<file path="src/rtl/wb_pkg.sv">
// Shared types and constants for the writeback-port arbiter and its result queue.
package wb_pkg;

  localparam int XLEN_DEF   = 32;
  localparam int REG_AW_DEF = 5;

  localparam logic [6:0] OP_LOAD   = 7'b0000011;
  localparam logic [6:0] OP_STORE  = 7'b0100011;
  localparam logic [6:0] OP_BRANCH = 7'b1100011;
  localparam logic [6:0] OP_IMM    = 7'b0010011;
  localparam logic [6:0] OP_OP     = 7'b0110011;
  localparam logic [6:0] OP_JUMP   = 7'b1101111;

  typedef enum logic {
    IDLE,
    LD_WAIT
  } state_t;

endpackage

</file>
<file path="src/rtl/wb_fifo.sv">
// Small synchronous in-order FIFO holding displaced {rd, data} ALU results; flushed by rst.
module wb_fifo #(
  parameter  int W     = 37,
  parameter  int DEPTH = 2,
  localparam int AW    = $clog2(DEPTH)
) (
  input  logic         clk,
  input  logic         rst,
  input  logic         push,
  input  logic         pop,
  input  logic [W-1:0] din,
  output logic         full,
  output logic         empty,
  output logic [AW:0]  count,
  output logic [W-1:0] head
);

  logic [W-1:0]  mem [DEPTH];
  logic [AW-1:0] wr_ptr;
  logic [AW-1:0] rd_ptr;

  // NOTE: storage is deliberately not reset; only pointers and count define validity.
  always_ff @(posedge clk) begin
    if (push) mem[wr_ptr] <= din;
  end

  // NOTE: sequential state uses non-blocking assignments so every register samples pre-edge values.
  always_ff @(posedge clk) begin
    if (rst) begin
      wr_ptr <= '0;
      rd_ptr <= '0;
      count  <= '0;
    end else begin
      if (push) wr_ptr <= wr_ptr + 1'b1;
      if (pop)  rd_ptr <= rd_ptr + 1'b1;
      case ({push, pop})
        2'b10:   count <= count + 1'b1;
        2'b01:   count <= count - 1'b1;
        default: count <= count;
      endcase
    end
  end

  assign full  = (count == (AW+1)'(DEPTH));
  assign empty = (count == '0);
  assign head  = mem[rd_ptr];

endmodule

</file>
<file path="src/rtl/wb_port_arbiter.sv">
// Writeback port arbiter: load returns win the register-file write port, ALU results queue behind.
// Optional build macro WB_PERF_EN adds the perf_conflicts counter output.
module wb_port_arbiter
  import wb_pkg::*;
#(
  parameter int XLEN   = XLEN_DEF,
  parameter int REG_AW = REG_AW_DEF,
  parameter int QDEPTH = 2
) (
  input  logic              clk,
  input  logic              rst,
  input  logic              alu_valid,
  input  logic [REG_AW-1:0] alu_rd,
  input  logic [XLEN-1:0]   alu_data,
  input  logic              ld_issue,
  input  logic [REG_AW-1:0] ld_rd,
  input  logic              done,
  input  logic [XLEN-1:0]   dcache_out,
  output logic              wb_enable,
  output logic [REG_AW-1:0] wb_rd_addr,
  output logic [XLEN-1:0]   wb_rd_data,
  output logic              stall
`ifdef WB_PERF_EN
  ,
  output logic [31:0]       perf_conflicts
`endif
);

  localparam int CW = $clog2(QDEPTH) + 1;
  localparam int EW = REG_AW + XLEN;

  state_t            state, state_nx;
  logic [REG_AW-1:0] ld_rd_q, ld_rd_nx;

  logic          ld_sel, ld_accept, alu_accept, alu_direct;
  logic          q_push, q_pop, q_full, q_empty;
  logic [CW-1:0] q_count;
  logic [EW-1:0] q_head;

  logic              sel_upd, sel_en;
  logic [REG_AW-1:0] sel_rd;
  logic [XLEN-1:0]   sel_data;

  wb_fifo #(.W(EW), .DEPTH(QDEPTH)) u_fifo (
    .clk   (clk),
    .rst   (rst),
    .push  (q_push),
    .pop   (q_pop),
    .din   ({alu_rd, alu_data}),
    .full  (q_full),
    .empty (q_empty),
    .count (q_count),
    .head  (q_head)
  );

  assign ld_sel     = (state == LD_WAIT) && done;
  assign ld_accept  = ld_issue && ((state == IDLE) || ld_sel);
  assign alu_accept = alu_valid && !q_full;
  assign stall      = (q_count == CW'(QDEPTH)) || ((state == LD_WAIT) && ld_issue && !done);

  // NOTE: every always_comb output gets a default first, so no path can infer a latch.
  always_comb begin
    sel_upd    = 1'b0;
    sel_en     = 1'b0;
    sel_rd     = '0;
    sel_data   = '0;
    q_pop      = 1'b0;
    alu_direct = 1'b0;
    if (ld_sel) begin
      sel_upd  = 1'b1;
      sel_en   = |ld_rd_q;
      sel_rd   = ld_rd_q;
      sel_data = dcache_out;
    end else if (!q_empty) begin
      sel_upd            = 1'b1;
      sel_en             = 1'b1;
      {sel_rd, sel_data} = q_head;
      q_pop              = 1'b1;
    end else if (alu_accept) begin
      sel_upd    = 1'b1;
      sel_en     = |alu_rd;
      sel_rd     = alu_rd;
      sel_data   = alu_data;
      alu_direct = 1'b1;
    end
  end

  // rd==0 results are swallowed here, so the queue only ever holds real writes.
  assign q_push = alu_accept && !alu_direct && (|alu_rd);

  always_comb begin
    state_nx = state;
    ld_rd_nx = ld_rd_q;
    if (ld_accept) begin
      state_nx = LD_WAIT;
      ld_rd_nx = ld_rd;
    end else if (ld_sel) begin
      state_nx = IDLE;
    end
  end

  always_ff @(posedge clk) begin
    if (rst) begin
      state      <= IDLE;
      ld_rd_q    <= '0;
      wb_enable  <= 1'b0;
      wb_rd_addr <= '0;
      wb_rd_data <= '0;
    end else begin
      state     <= state_nx;
      ld_rd_q   <= ld_rd_nx;
      wb_enable <= sel_en;
      if (sel_upd) begin
        wb_rd_addr <= sel_rd;
        wb_rd_data <= sel_data;
      end
    end
  end

`ifdef WB_PERF_EN
  always_ff @(posedge clk) begin
    if (rst)                                 perf_conflicts <= '0;
    else if (q_push && (perf_conflicts != '1)) perf_conflicts <= perf_conflicts + 1'b1;
  end
`endif

  a_no_alu_when_full: assert property (@(posedge clk) disable iff (rst) !(alu_valid && q_full));

endmodule

</file>
<file path="config.mk">
export PLATFORM = ihp-sg13g2
export DESIGN_NAME = wb_port_arbiter
export DESIGN_NICKNAME = d
export VERILOG_FILES = /design/src/rtl/wb_pkg.sv /design/src/rtl/wb_fifo.sv /design/src/rtl/wb_port_arbiter.sv
export SDC_FILE = /design/constraint.sdc
export NUM_CORES = 1
export LEC_CHECK = 0
export BUFFER_PORTS_ARGS = -buffer_cell sg13g2_buf_2
export CORE_MARGIN = 25
export CORE_UTILIZATION = 60
export DETAILED_ROUTE_END_ITERATION = 10
export GPL_ROUTABILITY_DRIVEN = 0
export PLACE_DENSITY = 0.87
export SKIP_LAST_GASP = 1
export SLEW_MARGIN = 30
export SYNTH_ARGS = -nofsm -noshare
export SYNTH_HDL_FRONTEND = slang
export SYNTH_SLANG_ARGS = --single-unit
</file>
<file path="constraint.sdc">
create_clock -name clk -period 1.9 [get_ports clk]
set_clock_uncertainty 0.2 [all_clocks]
set_input_delay 0.095 -clock clk [delete_from_list [all_inputs] [get_ports clk]]
set_output_delay 0.095 -clock clk [all_outputs]
set_load 0.01 [all_outputs]
</file>
<file path="ihp-sg13g2_excerpts/config.mk">
# Some lines of ihp-sg13g2/config.mk
# The design's config.mk overrides what is set with ?=.
export DONT_USE_CELLS += \
sg13g2_lgcp_1 \
sg13g2_sighold \
sg13g2_slgcp_1 \
sg13g2_dfrbp_2
export IO_PLACER_V ?= Metal2
export IO_PLACER_H ?= Metal3
export MIN_ROUTING_LAYER    ?= Metal2
export MAX_ROUTING_LAYER    ?= Metal5
</file>
<file path="ihp-sg13g2_excerpts/tech.lef">
# Some lines of ihp-sg13g2/lef/sg13g2_tech.lef
LAYER Metal1
  TYPE ROUTING ;
  DIRECTION HORIZONTAL ;
  PITCH 0.42 ;
  WIDTH 0.16 ;
END Metal1
LAYER Metal2
  TYPE ROUTING ;
  DIRECTION VERTICAL ;
  PITCH 0.48 ;
  WIDTH 0.20 ;
END Metal2
LAYER Metal3
  TYPE ROUTING ;
  DIRECTION HORIZONTAL ;
  PITCH 0.42 ;
  WIDTH 0.20 ;
END Metal3
LAYER Metal4
  TYPE ROUTING ;
  DIRECTION VERTICAL ;
  PITCH 0.48 ;
  WIDTH 0.20 ;
END Metal4
LAYER Metal5
  TYPE ROUTING ;
  DIRECTION HORIZONTAL ;
  PITCH 0.42 ;
  WIDTH 0.20 ;
END Metal5
# Some lines of ihp-sg13g2/lef/sg13g2_stdcell.lef
SITE CoreSite
  CLASS CORE ;
  SIZE 0.48 BY 3.78 ;
END CoreSite
</file>
<file path="ihp-sg13g2_excerpts/setRC.tcl">
# Some lines of ihp-sg13g2/setRC.tcl
# kohm/um and pF/um, for estimates until the routed wires are extracted.
set_layer_rc -layer Metal2 -resistance 2.53519E-03 -capacitance 1.69121E-04
set_layer_rc -layer Metal3 -resistance 1.54329E-03 -capacitance 1.82832E-04
set_layer_rc -layer Metal4 -resistance 6.31424E-04 -capacitance 1.66454E-04
set_layer_rc -layer Metal5 -resistance 6.84051E-04 -capacitance 8.57431E-05
set_wire_rc -signal -resistance 2.07259E-03 -capacitance 1.73072E-04
set_wire_rc -clock -resistance 2.48603E-03 -capacitance 1.44812E-04
</file>
<file path="ihp-sg13g2_excerpts/cells.lib">
/* Excerpt of the cell library that the flow read, with its values unchanged. It holds, for a
   selection of cell families, the type with the most instances after synthesis of the first run. It
   also covers part of the worst setup path after layout of the first run. Delay tables are given
   for some arcs of that path, cut to the rows and columns near its slews and loads. Where several
   tables fit an arc's edges, the slowest sets its delay; tables that set no delay on this path are
   left out. The other tables are samples, cut to their first index points. Other cells, attributes
   and tables are omitted. */
/* ihp-sg13g2/lib/sg13g2_stdcell_typ_1p20V_25C.lib */
library (sg13g2_stdcell_typ_1p20V_25C) {
  delay_model : table_lookup;
  capacitive_load_unit (1,pf);
  leakage_power_unit : "1pW";
  time_unit : "1ns";
  voltage_unit : "1V";
  input_threshold_pct_fall : 50;
  input_threshold_pct_rise : 50;
  nom_temperature : 25;
  nom_voltage : 1.2;
  output_threshold_pct_fall : 50;
  output_threshold_pct_rise : 50;
  slew_lower_threshold_pct_fall : 20;
  slew_lower_threshold_pct_rise : 20;
  slew_upper_threshold_pct_fall : 80;
  slew_upper_threshold_pct_rise : 80;
  operating_conditions (sg13g2_stdcell_typ_1p20V_25C) {
    process : 1;
    temperature : 25;
    voltage : 1.2;
  }
  lu_table_template (TIMING_DELAY_7x7ds1) {
    variable_1 : input_net_transition;
    variable_2 : total_output_net_capacitance;
  }
  power_lut_template (passive_POWER_7x1ds1) {
    variable_1 : input_transition_time;
  }
  cell (sg13g2_a221oi_1) {
    area : 14.5152;
    cell_leakage_power : 157.856;
    pin (Y) {
      direction : "output";
      function : "!((A1*A2)+(B1*B2)+C1)";
      timing () {
        related_pin : "B1";
        timing_sense : negative_unate;
        timing_type : combinational;
        when : "(A1 * !A2 * B2 * !C1)";
        cell_fall (TIMING_DELAY_7x7ds1) {
          index_1 ("0.0966, 0.174");
          index_2 ("0.001, 0.0234");
          values ( \
            "0.0772352, 0.182867", \
            "0.0973099, 0.22022" \
          );
        }
      }
    }
    pin (A1) {
      direction : "input";
      capacitance : 0.00296655;
      rise_capacitance : 0.00294125;
      fall_capacitance : 0.00299185;
    }
    pin (A2) {
      direction : "input";
      capacitance : 0.00300247;
      rise_capacitance : 0.00305076;
      fall_capacitance : 0.00295419;
    }
    pin (B1) {
      direction : "input";
      capacitance : 0.00292453;
      rise_capacitance : 0.00291621;
      fall_capacitance : 0.00293285;
    }
    pin (B2) {
      direction : "input";
      capacitance : 0.00302059;
      rise_capacitance : 0.00308525;
      fall_capacitance : 0.00295594;
    }
    pin (C1) {
      direction : "input";
      capacitance : 0.0028559;
      rise_capacitance : 0.00293337;
      fall_capacitance : 0.00277843;
    }
  }
  cell (sg13g2_buf_2) {
    area : 9.072;
    pin (X) {
      direction : "output";
      function : "A";
      timing () {
        related_pin : "A";
        timing_sense : positive_unate;
        timing_type : combinational;
        cell_rise (TIMING_DELAY_7x7ds1) {
          index_1 ("0.0186, 0.0966, 0.174");
          index_2 ("0.0468, 0.078");
          values ( \
            "0.126202, 0.169967", \
            "0.164723, 0.20844", \
            "0.190429, 0.234213" \
          );
        }
      }
    }
    pin (A) {
      direction : "input";
      capacitance : 0.00261926;
      rise_capacitance : 0.002663;
      fall_capacitance : 0.00257552;
    }
  }
  cell (sg13g2_dfrbpq_1) {
    area : 48.9888;
    cell_leakage_power : 510.516;
    pin (Q) {
      direction : "output";
      function : "IQ";
      timing () {
        related_pin : "CLK";
        timing_sense : non_unate;
        timing_type : rising_edge;
        cell_rise (TIMING_DELAY_7x7ds1) {
          index_1 ("0.0186, 0.0966");
          index_2 ("0.0234, 0.039, 0.0648");
          values ( \
            "0.221556, 0.264872, 0.336742", \
            "0.259702, 0.303134, 0.374646" \
          );
        }
      }
    }
    pin (CLK) {
      direction : "input";
      capacitance : 0.00276968;
      rise_capacitance : 0.00296935;
      fall_capacitance : 0.00253673;
      internal_power () {
        rise_power (passive_POWER_7x1ds1) {
          index_1 ("0.0186, 0.0966, 0.174");
          values ( \
            "0.0110468, 0.0106605, 0.0106869" \
          );
        }
      }
    }
    pin (D) {
      direction : "input";
      capacitance : 0.00141962;
      rise_capacitance : 0.00140953;
      fall_capacitance : 0.00142972;
    }
    pin (RESET_B) {
      direction : "input";
      capacitance : 0.00508666;
      rise_capacitance : 0.00509659;
      fall_capacitance : 0.00507838;
    }
    ff (IQ,IQN) {
      clear : "RESET_B'";
      clocked_on : "CLK";
      next_state : "D";
    }
  }
  cell (sg13g2_inv_1) {
    area : 5.4432;
    cell_leakage_power : 63.0032;
    pin (Y) {
      direction : "output";
      function : "!(A)";
    }
    pin (A) {
      direction : "input";
      capacitance : 0.00286745;
      rise_capacitance : 0.0029192;
      fall_capacitance : 0.00281571;
    }
  }
  cell (sg13g2_mux2_1) {
    area : 18.144;
    cell_leakage_power : 246.339;
    pin (X) {
      direction : "output";
      function : "(!S*A0)+(S*A1)";
      timing () {
        related_pin : "S";
        timing_sense : negative_unate;
        timing_type : combinational;
        when : "(A0 * !A1)";
        cell_fall (TIMING_DELAY_7x7ds1) {
          index_1 ("0.0186, 0.0966, 0.174, 0.3294");
          index_2 ("0.001, 0.0234");
          values ( \
            "0.138607, 0.204684", \
            "0.171992, 0.237997", \
            "0.193266, 0.259153", \
            "0.223782, 0.289763" \
          );
        }
      }
    }
    pin (A0) {
      direction : "input";
      capacitance : 0.00278055;
      rise_capacitance : 0.00282301;
      fall_capacitance : 0.00273808;
    }
    pin (A1) {
      direction : "input";
      capacitance : 0.00288461;
      rise_capacitance : 0.0029269;
      fall_capacitance : 0.00284232;
    }
    pin (S) {
      direction : "input";
      capacitance : 0.00505031;
      rise_capacitance : 0.00509659;
      fall_capacitance : 0.00500403;
    }
  }
  cell (sg13g2_o21ai_1) {
    area : 9.072;
    cell_leakage_power : 126.64;
    pin (Y) {
      direction : "output";
      function : "!((A1+A2)*B1)";
      timing () {
        related_pin : "A2";
        timing_sense : negative_unate;
        timing_type : combinational;
        cell_rise (TIMING_DELAY_7x7ds1) {
          index_1 ("0.0186, 0.0966");
          index_2 ("0.001, 0.0234");
          values ( \
            "0.0584838, 0.216364", \
            "0.0878974, 0.251992" \
          );
        }
      }
    }
    pin (A1) {
      direction : "input";
      capacitance : 0.00337155;
      rise_capacitance : 0.00346418;
      fall_capacitance : 0.00327892;
    }
    pin (A2) {
      direction : "input";
      capacitance : 0.0033406;
      rise_capacitance : 0.00352754;
      fall_capacitance : 0.00315366;
    }
    pin (B1) {
      direction : "input";
      capacitance : 0.00320963;
      rise_capacitance : 0.00329962;
      fall_capacitance : 0.00311964;
    }
  }
}
</file>
# ---- Cells and area after synthesis of the first run, for the excerpt's cell types
# lib_cell count total_area_um2
set synth_cells_by_type {}
lappend synth_cells_by_type {dfrbpq_1 123 6025.6}
lappend synth_cells_by_type {mux2_1 111 2014.0}
lappend synth_cells_by_type {o21ai_1 67 607.8}
lappend synth_cells_by_type {inv_1 34 185.1}
lappend synth_cells_by_type {a221oi_1 31 450.0}
lappend synth_cells_by_type {buf_2 8 72.6}
lappend synth_cells_by_type {{other types (19)} 150 1473.3}
lappend synth_cells_by_type {total 524 10828.3}

# ---- Cell delays on the worst setup path of the routed design of the first run
# Extracted parasitics: loads include the wires, and delays are computed at the effective capacitance, not at the whole load.
dict set report layout_path_start {
  path_kind {reg-to-reg}
  launch_clk_at_ns 0.4211
}
# lib_cell arc edge_in_out input_wire_delay_ns in_slew_ns fanout load_cap_pF cell_delay_ns t_out_ns
set layout_arcs {}
lappend layout_arcs {dfrbpq_1 CLK->Q rise->rise 0.0000 0.0378 6 0.0395 0.2754 0.6965}
lappend layout_arcs {buf_2 A->X rise->rise 0.0003 0.1652 6 0.0471 0.1872 0.8839}
lappend layout_arcs {buf_2 A->X rise->rise 0.0013 0.1039 8 0.0609 0.1862 1.0714}
lappend layout_arcs {mux2_1 S->X rise->fall 0.0009 0.1306 1 0.0067 0.1982 1.2705}
lappend layout_arcs {o21ai_1 A2->Y fall->rise 0.0001 0.0444 1 0.0084 0.1208 1.3913}
lappend layout_arcs {a221oi_1 B1->Y rise->fall 0.0001 0.1163 1 0.0102 0.1276 1.5190}
lappend layout_arcs {dlygate4sd3_1 A->X fall->fall 0.0002 0.1064 1 0.0083 0.4321 1.9514}
dict set report layout_capture {
  arrival_time_ns 1.9514
  t_required_ns 2.0018
  slack_ns 0.0504
}

==> metrics, run 1 <==
status=finished, violations left; violated checks=max-fanout violations; Clk network pwr share=0.274; Tcrit/Tclk final=0.973; Setup crit start kind=register; Max Slew Vio Count=0; Least-Margin Pin Slew=around 0.42 ns; vias in the first global route=5647; vias per cell=a little under 6; first-pass GRT wire length=around 40 mm; post-synth cell types=25; Final TNS setup=0 ns; Die X=184 µm; final hold vios=0; diode count=0; Setup WS pre-CTS=~0.26 ns; Worst IR Drop VDD=31.2 mV; placed cell count=772; Yosys top cell area share=0.556; Setup crit end kind=register; Fillers=524; CTS tree=done; die area=0.0340 mm²; Worst EP required=2.00 ns; initial antenna violation count=0; Net Sw Power=1.43 mW; hold_ws=approximately 0.038 ns; PD cells=495 mW/mm²; CTS Buf Count=49; setup ws final=0.0504 ns; Commonest cells post-synth=dfrbpq_1, mux2_1, o21ai_1; max-fanout violation count=1; Worst Path Class, Setup=reg -> reg; unrepaired setup endpoints after global routing=yes; Flop pwr share=0.583; Hold Path Class=in -> reg; max_slew headroom=0.834; Core Area=0.0177 mm²; fin crit period=~1.8 ns; routed via count=approximately 5300; Final HPWL DP=~17 mm; Clk Latency, worst-skew pair=0.43 ns; leakage=301 nW; syn avg cell area=20.7 µm²; CTS Root Cell=buf_4; Setup violations, final=0; sequential share of the synthesized area=0.556; Area contributors post-synth=dfrbpq_1, mux2_1, o21ai_1; DR WL/cell=~28 µm; Final nets=~1000; most frequent cell after synthesis=dfrbpq_1; # Taps=0; Gate power share=0.143; CTS clk-pin slew, worst paths=roughly 0.040 ns; clk buf depth=3; internal power=6.08 mW; synthesized instance count=524; gr ovfl total=0; Worst Path Max Fanout=8; share of cells above drive strength 1=0.193; port bufs=117; max-cap violations=0; top-level port count=between 100 and 150; drt drc=0; Sw Ratio=0.190; # clock sinks=123; Post-CTS Setup Bufs=0; Routed Antenna Nets=0; CTS H-tree depth=5; largest net degree at the start of global routing=17; Starting DRT DRC Count=387; Arrival @ worst endpoint=approximately 2.0 ns; area growth from synthesis to layout=40.2%; DRT Pass-1 Iters=4; FF+latch count, synth=between 100 and 150; die height=184 µm; most common flop cell mapped by yosys=dfrbpq_1; Routed WL=26.1 mm; synthesis warning total=1; largest area contributor in the netlist=dfrbpq_1; initial core utilization=0.613; FMAX=between 0.5 and 0.6 GHz; row count=35; filler-free cell count of the finished design=921; Power Total=about 7.5 mW; Syn Std Cell Area=0.0108 mm²; GRT Util Overall=0.104
sequential cells by signal (all words and copies together), names as in the netlist, named ones only:
signal	cells
u_fifo.count	2
u_fifo.mem	74
u_fifo.wr_ptr	1
ld_rd_q	5
state	1
wb_rd_addr	5
wb_rd_data	32
u_fifo.rd_ptr	1
wb_enable	1
metal layers:
metal | global-route usage | vias to the layer above | wire [µm]
Metal3 | 0.147 | 211 | 10400
Metal5 | 0 | - | 15
Metal1 | - | 2652 | -
Metal4 | 0.00784 | 2 | 1360
Metal2 | 0.278 | 2480 | 14400
logic make-up (layout without fill, tap and decap cells):
| logic type | count (synthesis) | count (layout) | share of synthesized area |
|---|---|---|---|
| xor gates and xnor gates | 2 | 2 | 0.00268 |
| and+or+nand+nor | 98 | 98 | 0.0885 |
| muxes | 111 | 111 | 0.186 |
| other | 1 | 123 | 0.000670 |
| AOI/OAI and AO/OA | 109 | 109 | 0.107 |
| DFF | 123 | 123 | 0.556 |
| buffers and inverters | 80 | 355 | 0.0588 |
worst max-delay path, cell delays in order (launching register included):
cell,delay (ns)
dfrbpq_1,0.28
buf_2,0.19
buf_2,0.19
mux2_1,0.20
o21ai_1,0.12
a221oi_1,0.13
dlygate4sd3_1,0.43
path summary, 6_finish.rpt:
kind,start,endpoint,slack (ns),cells after the start
max,register,wb_rd_data[14]$_SDFFE_PP0P_,0.05,6
min,ld_rd[2],ld_rd_q[2]$_SDFFE_PP0P_,0.04,4
max reg2reg,register,wb_rd_data[14]$_SDFFE_PP0P_,0.05,6
min reg2reg,wb_rd_addr[1]$_SDFFE_PP0P_,wb_rd_addr[1]$_SDFFE_PP0P_,0.10,2
timing repair:
action	in CTS	in global routing
hold buffers	95	0
setup endpoints to repair	0	11
hold endpoints to repair	123	0
gates resized for setup	0	6
per-stage QoR:
stage                     area [µm²]   util
after floorplan                11700      -
after CTS                      15200  0.859
after global placement         12700  0.721
final                          15200  0.860
after detailed placement       12700  0.721
after global routing           15200  0.860
power by group through the flow:
stage | clock network (mW) | registers [mW] | logic (mW)
floorplan | 0 | 4.35 | 0.631
global placement | 0 | 4.38 | 0.858
detailed placement | 0 | 4.41 | 0.888
CTS | 2.03 | 4.38 | 1.03
global route | 2.20 | 4.42 | 1.16
finish | 2.06 | 4.38 | 1.07
area by class of cell:
cell class | count | area, µm² | share of cell area
clock buffer | 49 | 856 | 0.0564
clock inverter | 5 | 27.2 | 0.00179
inverter | 34 | 185 | 0.0122
multi-input combinational | 320 | 4160 | 0.274
sequential | 123 | 6030 | 0.397
tie | 123 | 893 | 0.0588
timing repair buffer | 267 | 3030 | 0.200
cells in the final DEF, fill, tap and decap left out, types with 11 or more instances in the layout:
| master | count |
|---|---|
| a221oi_1 | 31 |
| nor2_1 | 28 |
| buf_1 | 45 |
| nand3b_1 | 30 |
| a21oi_1 | 11 |
| buf_4 | 33 |
| buf_2 | 127 |
| tiehi | 123 |
| dlygate4sd3_1 | 95 |
| mux2_1 | 111 |
| dfrbpq_1 | 123 |
| buf_8 | 16 |
| inv_1 | 39 |
| o21ai_1 | 67 |
Note: power is estimated with default switching activity, not from simulation.
==> inputs of run 2 (changes only) <==
Settings changed: CORE_UTILIZATION 60 to 50, PLACE_DENSITY 0.87 to 0.74.
==> run 2 against run 1 <==
Effect of this change: the run still ends with max-fanout violations unresolved; flip-flop and latch count is the same; first-iteration DRC count shrank 4.1%; die area grew 14%; fmax grew 1.3%; critical path depth grew 1; setup slack gained 0.023 ns; cell count shrank 0.22%; design area grew 4.2%; largest cell class unchanged; highest routed layer is now Metal4.
==> metrics, run 2 (synthesized netlist as in run 1, its figures left out) <==
unrepaired setup endpoints after global routing=yes; initial core utilization=0.515 (-0.0984); filler-free cell count of the finished design=919 (-0.22%); Max Slew Vio Count=0 (unchanged); status=finished, violations left; Routed Antenna Nets=0 (unchanged); Worst Path Max Fanout=8 (unchanged); DR WL/cell=27.5 µm (-3.2%); GRT busiest layer=Metal2; first-pass GRT wire length=38.7 mm (-3.7%); Setup crit start kind=register; commonest non-fill, non-tap cell in the layout=buf_2; Routed WL=25.2 mm (-3.4%); max-cap violations=0 (unchanged); CTS clk-pin slew, worst paths=0.02 ns (-0.02 ns); DRT Pass-1 Iters=5 (+1); placed cell count=773 (+0.13%); GRT Metal4 Usage=0.000341 (-0.00750); PD cells=565 mW/mm² (+14%); FMAX=0.548 GHz (+1.3%); CP max stage cell=dlygate4sd3_1; die area=0.0389 mm² (+14%); vias in the first global route=5427 (-3.9%); GRT Util Overall=0.0874 (-0.0169); die height=197 µm (+7.0%); top-level port count=118 (unchanged); diode count=0 (unchanged); gr ovfl total=0 (unchanged); R2R Setup Slk=0.07 ns (+0.02 ns); drt drc=0 (unchanged); hold_ws=0.0815 ns (+0.0439 ns); initial antenna violation count=0 (unchanged); fin util=0.752 (-0.108); final hold vios=0 (unchanged); port bufs=117 (unchanged); share of cells above drive strength 1=0.196 (+0.00260); Clk Latency, worst-skew pair=0.37 ns (-0.06 ns); CTS tree=done; # Taps=0 (unchanged); Tcrit/Tclk final=0.961 (-0.0123); routed via count=5159 (-3.5%); Starting DRT DRC Count=371 (-4.1%); routed wl Metal3=10.2 mm (-1.9%); CTS Root Cell=buf_8; clk buf depth=3 (unchanged); crit-path most repeated cell=buf_1; # clock sinks=123 (unchanged); Worst EP required=1.95 ns (-0.05 ns); setup ws final=0.0738 ns (+0.0234 ns); Metal3 Usage GRT=0.126 (-0.0207); violated checks=max-fanout violations; vias per cell=5.61 (-3.3%); WL Metal4=800 µm (-41%); Metal2 Wirelength=14.3 mm (-0.83%); Setup crit end kind=register; Arrival @ worst endpoint=1.87 ns (-0.08 ns); Final HPWL DP=17.3 mm (+1.1%); largest net degree at the start of global routing=17 (unchanged); WHS Path Cells=3 (-1); Least-Margin Pin Slew=0.415 ns (-0.00221 ns); row count=38 (+8.6%); CP max stage delay=0.42 ns (about the same); register with the most flip-flops=u_fifo.mem; area growth from synthesis to layout=46.0%; commonest cells after routing, fill and taps aside=buf_2, dfrbpq_1, tiehi; max_slew headroom=0.835 (+0.000880); CTS H-tree depth=5 (unchanged); Critical Path, Cell by Cell=nand2_2 -> buf_2 -> buf_1 -> buf_1 -> o21ai_1 -> a221oi_1 -> dlygate4sd3_1; Die X=197 µm (+7.0%); Setup WS pre-CTS=0.315 ns (+0.0513 ns); Top Registers=u_fifo.mem x74, wb_rd_data x32; fin crit period=1.83 ns (-0.0234 ns); max reg flops=74 (unchanged); CTS Buf Count=49 (unchanged); Worst IR Drop VDD=9.02 mV (-71%); final instance area=0.0158 mm² (+4.2%); Worst Path Class, Setup=reg -> reg; GRT Metal2 Usage=0.235 (-0.0430); leakage=474 nW (+58%); Post-Place Cell Area=0.0128 mm² (+0.23%); Hold Path Class=in -> reg; Post-CTS Setup Bufs=0 (unchanged); Core Area=0.0210 mm² (+19%); r2r worst-path depth=7 (+1); Setup violations, final=0 (unchanged); max-fanout violation count=1 (unchanged); Final nets=995 (-0.20%)
## run 2: changes by cell type in the layout (fill, tap and decap cells not counted)
cell | before | now
dlygate4sd3_1 | 95 | 92
nand2_2 | 0 | 1
buf_4 | 33 | 1
buf_16 | 0 | 16
buf_8 | 16 | 34
buf_2 | 127 | 126
nand2_1 | 10 | 9
## run 2: worst max-delay path: cells and delay by family, from the launching register on
family / cells / cell delay, ns
AOI/OAI and AO/OA: 2 / 0.27
buffers and inverters: 4 / 0.94
DFF: 1 / 0.20
and+or+nand+nor: 1 / 0.09
## run 2: path summary, 6_finish.rpt
check | startpoint | to
setup / recovery | state$_SDFFE_PP0P_ | wb_rd_data[13]$_SDFFE_PP0P_
hold / removal | rst | u_fifo.wr_ptr$_SDFFE_PP0P_
setup reg to reg | state$_SDFFE_PP0P_ | wb_rd_data[13]$_SDFFE_PP0P_
hold reg to reg | wb_rd_data[20]$_SDFFE_PP0P_ | wb_rd_data[20]$_SDFFE_PP0P_
## run 2: layout make-up
class | instances | area, µm²
tie cells | 123 | 893
multi-input cells | 320 | 4170
fillers | 834 | 5220
flip-flops and latches | 123 | 6030
repair buffers | 265 | 3010
inverters | 34 | 185
clock buffers | 49 | 1500
clock inverters | 5 | 27.2
## run 2: where the power goes
group	switching (mW)	total, mW	internal, mW
Combinational	0.415	1.05	0.632
Sequential	0.188	4.39	4.20
Clock	1.00	3.50	2.50
## run 2: timing repair
item                                   in CTS  in global routing
endpoints found under the hold margin     123                  0
hold buffers                               92                  0
setup endpoints to repair                   0                  5
gates resized for setup                     0                  7
## run 2: stage by stage
stage                     power [mW]  setup TNS (ns)
after floorplan                 4.98               0
after global placement          5.25               0
after detailed placement        5.30               0
after CTS                       8.93               0
after global routing            9.24         -0.0278
final                           8.93               0
## run 2: metal layers
layer,up-vias,share of wire
Metal4,0,0.032
Metal3,149,0.40
Metal1,2652,-
Metal2,2358,0.57
Metal5,-,0
==> inputs of run 3 (changes only) <==
Clock period 1.9 ns to 2 ns, I/O delays scaled along.
==> run 3 against run 2 <==
Effect of this change: the flow still finishes with violations (max-fanout violations); combinational power shrank 4%; sequential share of layout area fell by 0.13 points; critical path depth increased by 1; design area up 0.34%; critical endpoint is now u_fifo.mem[0][29]$_DFFE_PP_; largest cell class unchanged; largest power group unchanged; highest routed layer unchanged.
==> metrics, run 3 (synthesized netlist as in run 1, its figures left out) <==
final hold vios=0 (unchanged); area growth from synthesis to layout=46.5%; Critical Path, Cell by Cell=dlygate4sd3_1 -> buf_2 -> nor3_1 -> a221oi_1 -> dlygate4sd3_1 -> nand2b_2 -> buf_1 -> mux2_1; commonest cells after routing, fill and taps aside=dfrbpq_1, tiehi, buf_2; drt drc=0 (unchanged); max_slew headroom=0.890 (+0.0556); Final TNS setup=0 ns (unchanged); Setup crit start kind=input port; row count=38 (unchanged); Tcrit/Tclk final=0.944; unrepaired setup endpoints after global routing=no; leakage=471 nW (-0.79%); CTS H-tree depth=5 (unchanged); Clk Latency, worst-skew pair=0.37 ns (about the same); diode count=0 (unchanged); Arrival @ worst endpoint=1.93 ns (+0.06 ns); CP max stage delay=0.43 ns (about the same); vias in the first global route=5524 (+1.8%); filler-free cell count of the finished design=925 (+0.65%); FMAX=0.529 GHz; Routed WL=24.9 mm (-1.4%); routed wl Metal3=10.1 mm (-0.30%); first-pass GRT wire length=38.3 mm (-1.0%); Metal2 Wirelength=14.0 mm (-1.9%); max-fanout violation count=1 (unchanged); routed via count=5152 (-0.14%); max-cap violations=0 (unchanged); r2r worst-path depth=7 (unchanged); Worst IR Drop VDD=26.4 mV (+190%); PD cells=534 mW/mm² (-5.5%); DR WL/cell=26.9 µm (-2.0%); share of cells above drive strength 1=0.183 (-0.0132); Worst Path Class, Setup=in -> reg; max reg flops=74 (unchanged); initial antenna violation count=0 (unchanged); violated checks=max-fanout violations; die height=197 µm (unchanged); Setup crit end kind=register; Final HPWL DP=17.3 mm (-0.13%); Core Area=0.0210 mm² (unchanged); die area=0.0389 mm² (unchanged); Worst Path Max Fanout=8 (unchanged); Buffers & Inverters on Critical Path=4 (unchanged); CTS Root Cell=buf_8; initial core utilization=0.515 (unchanged); CTS clk-pin slew, worst paths=0.02 ns (about the same); gr ovfl total=0 (unchanged); Least-Margin Pin Slew=0.275 ns (-0.139 ns); vias per cell=5.57 (-0.78%); # clock sinks=123 (unchanged); port bufs=117 (unchanged); CTS tree=done; WHS Path Cells=3 (unchanged); CP Depth=8 (+1); Worst EP required=2.04 ns (+0.09 ns); top-level port count=118 (unchanged); register with the most flip-flops=u_fifo.mem; WL Metal4=754 µm (-5.8%); CTS Buf Count=49 (unchanged); Die X=197 µm (unchanged); Setup violations, final=0 (unchanged); GRT Util Overall=0.0858 (-0.00160); Hold Path Class=in -> reg; Routed Antenna Nets=0 (unchanged); placed cell count=772 (-0.13%); Max Slew Vio Count=0 (unchanged); status=finished, violations left; crit-path most repeated cell=dlygate4sd3_1; CP max stage cell=dlygate4sd3_1; Top Registers=u_fifo.mem x74, wb_rd_data x32; Final nets=1001 (+0.60%); clk buf depth=3 (unchanged); Starting DRT DRC Count=271 (-27%); DRT Pass-1 Iters=5 (unchanged); fin crit period=around 1.9 ns; delay-heaviest family, CP=buffers and inverters; # Taps=0 (unchanged); largest net degree at the start of global routing=17 (unchanged)
[run 3: cell count changes in the layout (fill, tap and decap cells not counted), sizes merged]
cell         delta
dlygate4sd3     +6
[run 3: metal layers]
layer   track usage  vias to the layer above  share of wire
Metal1            -                     2662              -
Metal4      0.00318                        0          0.030
Metal5            0                        -              0
Metal3        0.126                      129           0.41
Metal2        0.226                     2361           0.56
[run 3: worst paths after layout]
check | startpoint | endpoint | slack [ns]
setup / recovery | alu_rd[2] | u_fifo.mem[0][29]$_DFFE_PP_ | 0.11
hold reg to reg | wb_rd_data[15]$_SDFFE_PP0P_ | wb_rd_data[15]$_SDFFE_PP0P_ | 0.10
setup reg to reg | u_fifo.count[1]$_SDFFE_PP0P_ | wb_rd_data[0]$_SDFFE_PP0P_ | 0.12
hold / removal | rst | register | 0.09
[run 3: stage by stage]
| step | hold slack [ns] | total power [mW] | util | cell area (µm²) | setup slack, ns |
|---|---|---|---|---|---|
| 2_1_floorplan | 0.00932 | 4.73 | - | 11700 | 0.721 |
| 3_3_place_gp | 0.0777 | 4.98 | 0.605 | 12700 | 0.442 |
| 3_5_place_dp | 0.0790 | 5.03 | 0.605 | 12700 | 0.381 |
| 4_1_cts | 0.0777 | 8.48 | 0.754 | 15900 | 0.130 |
| 5_1_grt | 0.0774 | 8.76 | 0.754 | 15900 | 0.0223 |
| 6_report | 0.0870 | 8.47 | 0.754 | 15900 | 0.111 |
[run 3: what timing repair did]
item	4_1_cts	5_1_grt
hold buffers	98	0
endpoints found under the hold margin	123	0
gates resized for setup	0	1
endpoints found under the setup margin	0	2
setup buffers	0	1
[run 3: final cells by class]
cell class | instances | area, µm²
Inverter | 34 | 185
Tie cell | 123 | 893
Clock inverter | 5 | 27.2
Clock buffer | 49 | 1500
Sequential cell | 123 | 6030
Fill cell | 833 | 5160
Multi-Input combinational cell | 320 | 4160
Timing Repair Buffer | 271 | 3070
[run 3: worst register-to-register path, stage delays in order (launching register included)]
cell,delay (ns)
dfrbpq_1,0.23
nor2_1,0.21
buf_1,0.20
buf_1,0.20
nand3b_1,0.16
o21ai_1,0.07
a221oi_1,0.09
dlygate4sd3_1,0.42
[run 3: where the power goes]
part / internal (mW) / total, mW / switching [mW]
sequential: 3.99 / 4.16 / 0.176
clock: 2.37 / 3.30 / 0.927
combinational: 0.608 / 1.01 / 0.398
total: 6.97 / 8.47 / 1.50
